File: src/rtl/fib_gen_bcd_pkg.sv
// Shared types for the BCD Fibonacci generator: FSM states and the BCD digit type.
package fib_pkg;

  localparam int BCD_W = 4;

  typedef enum logic [1:0] {
    IDLE = 2'd0,
    EMIT = 2'd1,
    ADD  = 2'd2,
    FIN  = 2'd3
  } state_t;

  typedef logic [BCD_W-1:0] bcd_digit_t;

endpackage

File: src/rtl/fib_gen_bcd_if.sv
// Term output stream of the BCD Fibonacci generator (valid/ready with last marker).
interface fib_gen_bcd_if #(
  parameter int DIGITS = 4
) ();

  logic [4*DIGITS-1:0] out_bcd;
  logic                out_valid;
  logic                out_ready;
  logic                out_last;

  modport master (output out_bcd, output out_valid, output out_last, input out_ready);
  modport slave  (input out_bcd, input out_valid, input out_last, output out_ready);

endinterface

File: src/rtl/fib_gen_bcd_adder.sv
// Single-digit BCD adder; the generator reuses one instance across every ADD cycle.
module bcd_digit_adder
  import fib_pkg::*;
(
  input  bcd_digit_t a,
  input  bcd_digit_t b,
  input  logic       cin,
  output bcd_digit_t sum,
  output logic       cout
);

  logic [BCD_W:0] raw_s;

  // Binary digit sum, then +6 correction whenever it leaves the 0..9 range
  always_comb begin
    raw_s = {1'b0, a} + {1'b0, b} + {4'b0000, cin};
    if (raw_s > 5'd9) begin
      sum  = raw_s[BCD_W-1:0] + 4'd6;
      cout = 1'b1;
    end else begin
      sum  = raw_s[BCD_W-1:0];
      cout = 1'b0;
    end
  end

endmodule

File: src/rtl/fib_gen_bcd.sv
// BCD Fibonacci term generator: emits F(0), F(1), ... one per handshake, adding digit-serially.
// Stops after n_terms terms or when the next term would need more than DIGITS digits.
module fib_gen_bcd
  import fib_pkg::*;
#(
  parameter int DIGITS = 4
) (
  input  logic                clk,
  input  logic                reset,
  input  logic                start,
  input  logic [7:0]          n_terms,
  fib_gen_bcd_if.master       out_if,
  output logic                busy,
  output logic                done,
  output logic                overflow
);

  localparam int W  = BCD_W * DIGITS;
  localparam int DW = (DIGITS > 1) ? $clog2(DIGITS) : 1;

  state_t            state_r, state_s;
  logic [W-1:0]      a_r, b_r;
  logic [W-BCD_W-1:0] sum_r;
  logic [W-1:0]      sum_w_s;
  logic              b_ovf_r, carry_r, overflow_r;
  logic [7:0]        cnt_r, n_lat_r;
  logic [DW-1:0]     dig_r;
  bcd_digit_t        sum_dig_s;
  logic              cout_s, last_s, hs_s, last_dig_s;

  // a_r and b_r rotate one digit per ADD cycle, so the active digit is always at [3:0]
  bcd_digit_adder u_add (
    .a    (a_r[BCD_W-1:0]),
    .b    (b_r[BCD_W-1:0]),
    .cin  (carry_r),
    .sum  (sum_dig_s),
    .cout (cout_s)
  );

  assign sum_w_s    = {sum_dig_s, sum_r};
  assign last_s     = (cnt_r == (n_lat_r - 8'd1)) || b_ovf_r;
  assign hs_s       = (state_r == EMIT) && out_if.out_ready;
  assign last_dig_s = (dig_r == DW'(DIGITS - 1));

  // Next-state decode
  always_comb begin
    state_s = state_r;
    case (state_r)
      IDLE: begin
        if (start) state_s = (n_terms != 8'd0) ? EMIT : FIN;
        else       state_s = IDLE;
      end
      EMIT: begin
        if (hs_s) state_s = last_s ? FIN : ADD;
        else      state_s = EMIT;
      end
      ADD: begin
        if (last_dig_s) state_s = EMIT;
        else            state_s = ADD;
      end
      FIN:     state_s = IDLE;
      default: state_s = IDLE;
    endcase
  end

  // State register
  always_ff @(posedge clk) begin
    if (reset) state_r <= IDLE;
    else       state_r <= state_s;
  end

  // Term registers, counters and digit-serial sum accumulation
  always_ff @(posedge clk) begin
    if (reset) begin
      a_r        <= '0;
      b_r        <= '0;
      sum_r      <= '0;
      b_ovf_r    <= 1'b0;
      carry_r    <= 1'b0;
      overflow_r <= 1'b0;
      cnt_r      <= 8'd0;
      n_lat_r    <= 8'd0;
      dig_r      <= '0;
    end else begin
      case (state_r)
        IDLE: begin
          if (start) begin
            a_r        <= '0;
            b_r        <= W'(1);
            b_ovf_r    <= 1'b0;
            cnt_r      <= 8'd0;
            n_lat_r    <= n_terms;
            overflow_r <= 1'b0;
          end
        end
        EMIT: begin
          if (hs_s) begin
            if (last_s) begin
              if (b_ovf_r && (cnt_r != (n_lat_r - 8'd1))) overflow_r <= 1'b1;
            end else begin
              cnt_r   <= cnt_r + 8'd1;
              dig_r   <= '0;
              carry_r <= 1'b0;
            end
          end
        end
        ADD: begin
          carry_r <= cout_s;
          dig_r   <= dig_r + DW'(1);
          if (last_dig_s) begin
            // b_r has completed its rotation and is back in natural digit order
            a_r     <= {b_r[BCD_W-1:0], b_r[W-1:BCD_W]};
            b_r     <= sum_w_s;
            b_ovf_r <= cout_s;
          end else begin
            a_r   <= {a_r[BCD_W-1:0], a_r[W-1:BCD_W]};
            b_r   <= {b_r[BCD_W-1:0], b_r[W-1:BCD_W]};
            sum_r <= sum_w_s[W-1:BCD_W];
          end
        end
        default: begin
          cnt_r <= cnt_r;
        end
      endcase
    end
  end

  assign out_if.out_valid = (state_r == EMIT);
  assign out_if.out_bcd   = a_r;
  assign out_if.out_last  = (state_r == EMIT) && last_s;
  assign busy             = (state_r != IDLE);
  assign done             = (state_r == FIN);
  assign overflow         = overflow_r;

endmodule
File: src/flat_wrapper.sv
// flat-port wrapper written by rule: the top's interface ports become plain ports
module fib_gen_bcd_flat import fib_pkg::*;
#(
  parameter int DIGITS = 4
)
  (clk, reset, start, n_terms, busy, done, overflow, out_if_out_bcd, out_if_out_valid, out_if_out_last, out_if_out_ready);
  fib_gen_bcd_if #(.DIGITS(DIGITS)) out_if_i ();
  input  logic clk;
  input  logic reset;
  input  logic start;
  input  logic [7:0] n_terms;
  output logic busy;
  output logic done;
  output logic overflow;
  output wire logic [$bits(out_if_i.out_bcd)-1:0] out_if_out_bcd;
  output wire logic [$bits(out_if_i.out_valid)-1:0] out_if_out_valid;
  output wire logic [$bits(out_if_i.out_last)-1:0] out_if_out_last;
  input wire logic [$bits(out_if_i.out_ready)-1:0] out_if_out_ready;
  assign out_if_out_bcd = out_if_i.out_bcd;
  assign out_if_out_valid = out_if_i.out_valid;
  assign out_if_out_last = out_if_i.out_last;
  assign out_if_i.out_ready = out_if_out_ready;
  fib_gen_bcd #(.DIGITS(DIGITS)) u_core (.clk(clk), .reset(reset), .start(start), .n_terms(n_terms), .out_if(out_if_i), .busy(busy), .done(done), .overflow(overflow));
endmodule
File: config.mk
export PLATFORM = asap7
export DESIGN_NAME = fib_gen_bcd_flat
export DESIGN_NICKNAME = d
export VERILOG_FILES = /design/src/rtl/fib_gen_bcd_pkg.sv /design/src/rtl/fib_gen_bcd_if.sv /design/src/rtl/fib_gen_bcd_adder.sv /design/src/rtl/fib_gen_bcd.sv /design/src/flat_wrapper.sv
export SDC_FILE = /design/constraint.sdc
export NUM_CORES = 1
export LEC_CHECK = 0
export BUFFER_PORTS_ARGS = -buffer_cell BUFx2_ASAP7_75t_R
export CORE_UTILIZATION = 54
export CORNER = TC
export CTS_CLUSTER_SIZE = 25
export DETAILED_ROUTE_END_ITERATION = 10
export GPL_TIMING_DRIVEN = 0
export PLACE_DENSITY = 0.9
export SLEW_MARGIN = 15
export SYNTH_ARGS = -nofsm -noshare
export SYNTH_HDL_FRONTEND = slang
export SYNTH_HIERARCHICAL = 1
export SYNTH_MINIMUM_KEEP_SIZE = 0
export SYNTH_SLANG_ARGS = --single-unit
File: constraint.sdc
# times in ps, capacitances in fF
create_clock -name clk -period 360 [get_ports clk]
set_input_delay 72 -clock clk [delete_from_list [all_inputs] [get_ports clk]]
set_output_delay 72 -clock clk [all_outputs]
set_load 10 [all_outputs]
==> results of run 1 <==
[cell usage after synthesis (2+ instances only)]
master | number | area (um^2)
INVx1 | 65 | 2.84
OR3x1 | 9 | 0.787
AND2x2 | 4 | 0.350
AND3x1 | 14 | 1.22
OA21x2 | 7 | 0.714
OR4x1 | 4 | 0.408
OAI22x1 | 6 | 0.875
AOI211x1 | 4 | 0.700
AO32x1 | 2 | 0.233
FAx1 | 3 | 0.612
AO221x1 | 32 | 4.67
OR5x1 | 4 | 0.467
OR2x2 | 13 | 1.14
OA211x2 | 53 | 6.18
BUFx3 | 2 | 0.175
BUFx2 | 26 | 1.90
NOR2x1 | 9 | 0.787
OAI21x1 | 6 | 0.700
XNOR2x1 | 4 | 0.700
NOR3x1 | 2 | 0.321
NAND2x1 | 23 | 2.01
XNOR2x2 | 5 | 0.802
AND4x1 | 5 | 0.510
DFFHQNx1 | 67 | 19.5
AO21x1 | 7 | 0.612
MAJx2 | 2 | 0.262
XOR2x2 | 2 | 0.321
AOI21x1 | 5 | 0.583
[placed cells by master, fill, tap and decap left out, drive strengths merged, types with 9 or more instances in the layout]
master and instances:
NAND2 24, DFFHQN 67, XNOR2 9, INV 68
OR2 13, BUF 89, OR3 9, NOR2 9
AND3 14, AO221 32, OA211 53
[final timing paths]
check	from	endpoint	slack, ps
worst max-delay path	u_core/n_lat_r[2]$_SDFFE_PP0P_	out_if_out_last	-57
worst min-delay path	out_if_out_ready	u_core/state_r[0]$_SDFF_PP0_	29
worst max register to register	u_core/b_r[0]$_SDFFE_PP0P_	u_core/b_r[15]$_SDFFE_PP0P_	-29
worst min register to register	u_core/sum_r[0]$_SDFFE_PP0P_	u_core/b_r[0]$_SDFFE_PP0P_	47
[repair_timing]
| action | CTS | global route |
|---|---|---|
| gates resized for setup | 9 | 5 |
| pin swaps | 8 | 5 |
| setup buffers | 15 | 3 |
| endpoints found under the setup margin | 10 | 10 |
[per-stage QoR]
| step | hold WS [ps] | setup slack [ps] | instances | cell area [um^2] | setup TNS, ps |
|---|---|---|---|---|---|
| after floorplan | 53.5 | -65.9 | 392 | 51.6 | -390 |
| after detailed placement | 55.2 | -90.6 | 493 | 55.9 | -582 |
| after global placement | 54.7 | -82.7 | 493 | 55.9 | -514 |
| after global routing | 24.5 | -65.9 | 527 | 60.3 | -313 |
| after CTS | 28.5 | -54.4 | 524 | 59.9 | -149 |
| final | 29.5 | -57.0 | 527 | 60.3 | -223 |
[logic make-up after synthesis]
kind of cell / share of synthesized area, %
AOI/OAI and AO/OA: 30.2
xor gates and xnor gates: 3.54
adders and majority gates: 1.70
buffers and inverters: 9.73
DFF: 37.9
and+or+nand+nor: 16.9
[sequential cells by signal, indices dropped and copies added, names as in the netlist]
| signal | count |
|---|---|
| u_core/dig_r | 2 |
| u_core/out_if.out_bcd | 16 |
| u_core/cnt_r | 8 |
| u_core/carry_r | 1 |
| u_core/state_r | 2 |
| u_core/b_r | 16 |
| u_core/n_lat_r | 8 |
| u_core/sum_r | 12 |
| u_core/b_ovf_r | 1 |
| u_core/overflow | 1 |
[power groups by stage]
| stage | logic [uW] | clock network [uW] | registers (uW) |
|---|---|---|---|
| 2_1_floorplan | 122 | 0 | 258 |
| 3_3_place_gp | 140 | 0 | 259 |
| 4_1_cts | 151 | 186 | 248 |
| 3_5_place_dp | 142 | 0 | 259 |
| 6_report | 156 | 187 | 249 |
| 5_1_grt | 161 | 193 | 249 |
[layout make-up]
cell class              count  area share, %
repair buffers             49           6.70
plain buffers              29           3.60
clock inverters             5           1.62
multi-input cells         231           44.9
clock buffers              11           2.54
flip-flops and latches     67           32.5
well taps                  70           3.38
inverters                  65           4.83
[worst reg2reg max path, stage delays in order (launching register included)]
cell and delay, ps:
DFFHQNx1 66, INVx2 15, FAx1 29, INVx1 21, MAJx2 32, MAJx2 31, FAx1 43, BUFx3 30
INVx2 12, AND3x1 23, OR2x2 21, AO221x1 28, OA211x2 26
[routing by layer]
layer | GRT usage (%) | routed length [um] | vias up
M1 | - | - | 1511
M2 | 19.8 | 357 | 2104
M3 | 20.4 | 547 | 334
M4 | 3.10 | 127 | 31
M5 | 2.09 | 26 | 0
M6 | 0 | 0 | 0
M7 | 0 | 0 | -
==> impl_metrics.ini, run 1 <==
[global_route]
grt_pass1_vias = 3521
grt_util_all_layers_pct = 9.39
grt_overflow_total = 0
grt_max_degree = 15
grt_pass1_wl_mm = 1.67

[clock_tree]
h-tree-depth = 3
cts_tree = built
cts_made_buffers = 9
holdBufCountCts = 0
cts.reportedPaths.clkPinSlew_ps = 41
root_buffer = BUFx2
cts.path.max_buffers = 2
clk_latency_ps = 68
cts_sinks = 67

[synth]
synth_area_per_cell_um2 = 0.132
synth.distinct_cells = 35
synth_area_um2 = 51.6
yosys_warnings = 34
ys_ff_latch = 67
syn_nets = 407
ys.flop_type = DFFHQNx1
async_reset_ff_share_pct = 0
syn_inst = 392
ys_seq_area_share_pct = 37.9

[critical_path]
cp-end-kind = primary output
crit_chain = AND3x1 -> XNOR2x2 -> OR5x1 -> OA31x2 -> NOR2x1 -> BUFx6f
cp_slowest_stage_delay_ps = 77
crit_family = simple AND/OR/NAND/NOR gates
worst_ep_arrival_time_ps = 345
path_buf_inv = 1
criticalPathCategory = reg -> out
crit_required_ps = 288
cp_num_cells = 6
reg2reg_depth = 12
critPathMaxFanout = 5
slowest_stage = DFFHQNx1
start_kind = flop

[floorplan]
die_height_um = 11.8
rows = 35
initial_utilization_pct = 56.1
io_pins = 33
die-width_um = 11.8
die_area_um2 = 139
core-area_um2 = 91.9

[run_status]
status = finished with violations
violations = setup timing

[final_layout]
fin_nets = 467
area.growth.synth_to_final_pct = 17.0
antenna_cells = 0
drive_gt1_share_pct = 42.2
seqCellArea_um2 = 19.6
multi_input_area_um2 = 27.1
nFillCells = 404
utilization_pct = 65.7

[route]
drtIter0Drc = 159
postRouteAntennaNets = 0
firstDrtPassIters = 4
totalWireLength_mm = 1.06
avgRoutedWirePerCell_um = 2.01
dr_total_vias = 3980
drc = 0
vias_per_cell = 7.55

[sta]
period_minus_slack_ps = 417
slew_viol_final = 0
worst_pin_slew_ps = 82.8
skew_ps = 6.80
fin_crit_sh_pct = 116
fin_ws_ps = -57.0
hold_viol = 0
finalSetupViolations = 9
max_slew_margin_pct = 74.1
fmax_mhz = 2400
rsz0062_at_grt = true

[worst_hold_path]
holdCritPathClass = in -> reg
holdPathStages = 3

[placement]
hpwl_um = 743
port_buffers = 31
gp_congestion = 0.597

[power_and_ir_drop]
p_int_uw = 397
switching_share_pct = 32.8
pwr_density_cell_mw_per_mm2 = 9800
peakVddDrop_v = 0.00532
p_leak_uw = 0.0522
finalPower_uw = 591
switchingPower_uw = 194
pwr-share-comb_pct = 26.3
seqPwrFrac_pct = 42.1
clock_power_share_pct = 31.6

[job]
maxCapViolCount = 0
Power figures use the tool's default switching activity.
==> run 2, diff against run 1 <==
- CTS_BUF_LIST: unset -> BUFx16f_ASAP7_75t_R
==> run 2 against run 1 <==
The run still ends with setup timing unresolved. Critical path depth did not move. Sequential share of layout area down 0.99 points. Clock skew is 1.8 ps lower. Via count increased by 1.5%. Routed wire length grew 2.0%. Utilization is 2.0 points higher. Critical endpoint unchanged.
==> impl_metrics.ini, run 2 (synthesized netlist as in run 1, its figures left out) <==
[sta]
slew_viol_final = 0
skew_ps = 5.01
hold_viol = 0
fmax_mhz = 2570
period_minus_slack_ps = 389
max_slew_margin_pct = 73.3
fin_ws_ps = -28.8
rsz0062_at_grt = true
fin_crit_sh_pct = 108
worst_pin_slew_ps = 85.6
hold_slack_ps = 53.0
finalSetupViolations = 9

[global_route]
grt_pass1_vias = 3598
grt_pass1_wl_mm = 1.71
grt_overflow_total = 0
grt_max_degree = 15
grt_util_all_layers_pct = 9.68

[clock_tree]
clk_latency_ps = 49
h-tree-depth = 3
cts.reportedPaths.clkPinSlew_ps = 12
cts_sinks = 67
cts.path.max_buffers = 2
root_buffer = BUFx16f
cts_tree = built
holdBufCountCts = 0
cts_made_buffers = 9

[final_layout]
nFillCells = 387
fin_nets = 467
finalNonFillerCells = 527
antenna_cells = 0
mostFrequentLayoutCells = 65 x DFFHQNx1, 61 x INVx1, 56 x BUFx2
utilization_pct = 67.7
drive_gt1_share_pct = 41.8
layout_commonest_cell = DFFHQNx1
area.growth.synth_to_final_pct = 20.6

[placement]
hpwl_um = 743
gp_congestion = 0.597
post-place-ws_ps = -90.6
dp_cells = 493
port_buffers = 31

[worst_hold_path]
holdCritPathClass = reg -> reg

[floorplan]
core-area_um2 = 91.9
die-width_um = 11.8
rows = 35
die_height_um = 11.8
io_pins = 33
die_area_um2 = 139
initial_utilization_pct = 56.1

[critical_path]
start_kind = flop
worst_ep_arrival_time_ps = 317
cp-end-kind = primary output
critPathMaxFanout = 5
crit_required_ps = 288
criticalPathCategory = reg -> out

[route]
totalWireLength_mm = 1.08
drc = 0
drtIter0Drc = 191
wl_m3_um = 553
dr_total_vias = 4041
avgRoutedWirePerCell_um = 2.05
wl_m4_um = 130
vias_per_cell = 7.67
drt-m2-wl_um = 369
postRouteAntennaNets = 0
firstDrtPassIters = 4

[power_and_ir_drop]
peakVddDrop_v = 0.00513
p_leak_uw = 0.0553
pwr_density_cell_mw_per_mm2 = 12000

[run_status]
violations = setup timing
status = finished with violations

[job]
maxCapViolCount = 0
-- run 2: changes by cell type in the layout (fill, tap and decap cells not counted) --
cell | before | now
BUFx16f | 0 | 11
BUFx2 | 64 | 56
BUFx24 | 2 | 0
BUFx6f | 3 | 2
DFFHQNx1 | 64 | 65
DFFHQNx2 | 3 | 2
NAND2x1 | 22 | 23
NAND2x2 | 2 | 1
-- run 2: timing repair --
| action | in CTS | in global routing |
|---|---|---|
| hold endpoints to repair | 0 | 0 |
| cloned | 0 | 0 |
| setup buffers | 16 | 2 |
| pin swaps | 7 | 3 |
| endpoints found under the setup margin | 10 | 10 |
| resized for setup | 8 | 1 |
-- run 2: cell type report --
type | count | area, um^2 | area share (%)
Buffer | 29 | 2.17 | 3.49
Clock buffer | 11 | 3.53 | 5.68
Clock inverter | 5 | 0.977 | 1.57
Inverter | 65 | 2.92 | 4.69
Multi-Input combinational cell | 231 | 27.0 | 43.4
Sequential cell | 67 | 19.6 | 31.5
Tap cell | 70 | 2.04 | 3.28
Timing Repair Buffer | 49 | 3.97 | 6.38
-- run 2: path summary, 6_finish.rpt --
| kind | start | to | slack (ps) | cells past startpoint |
|---|---|---|---|---|
| max | u_core/n_lat_r[0]$_SDFFE_PP0P_ | out_if_out_last | -29 | 6 |
| min | u_core/sum_r[0]$_SDFFE_PP0P_ | u_core/b_r[0]$_SDFFE_PP0P_ | 53 | 1 |
| max reg2reg | u_core/b_r[0]$_SDFFE_PP0P_ | u_core/b_r[13]$_SDFFE_PP0P_ | -22 | 12 |
| min reg2reg | u_core/sum_r[0]$_SDFFE_PP0P_ | u_core/b_r[0]$_SDFFE_PP0P_ | 53 | 1 |
-- run 2: where the power goes --
| group | total [uW] | switching [uW] | internal [uW] |
|---|---|---|---|
| clock | 336 | 117 | 219 |
| combinational | 156 | 88.7 | 67.5 |
| sequential | 253 | 8.71 | 245 |
-- run 2: worst max-delay path: stages, from the launching register on --
cell and delay (ps):
DFFHQNx2 66, AND5x2 54, AOI211x1 25, OR4x1 50, OA31x2 32, NOR2x1 14
BUFx6f 26
-- run 2: metal layers --
metal  vias to the layer above  GRT usage (%)  share of wire (%)
M6                           0              0                  0
M4                          31           3.33                 12
M3                         335           21.3                 51
M2                        2162           20.0                 34
M7                           -              0                  0
M5                           0           2.15                2.4
M1                        1513              -                  -
-- run 2: stage by stage --
| step | power [uW] | cell area [um^2] | TNS, ps |
|---|---|---|---|
| finish | 745 | 62.2 | -129 |
| global route | 759 | 62.2 | -222 |
| CTS | 742 | 61.9 | -90.4 |
| detailed placement | 401 | 55.9 | -582 |
| global placement | 398 | 55.9 | -514 |
| floorplan | 380 | 51.6 | -390 |
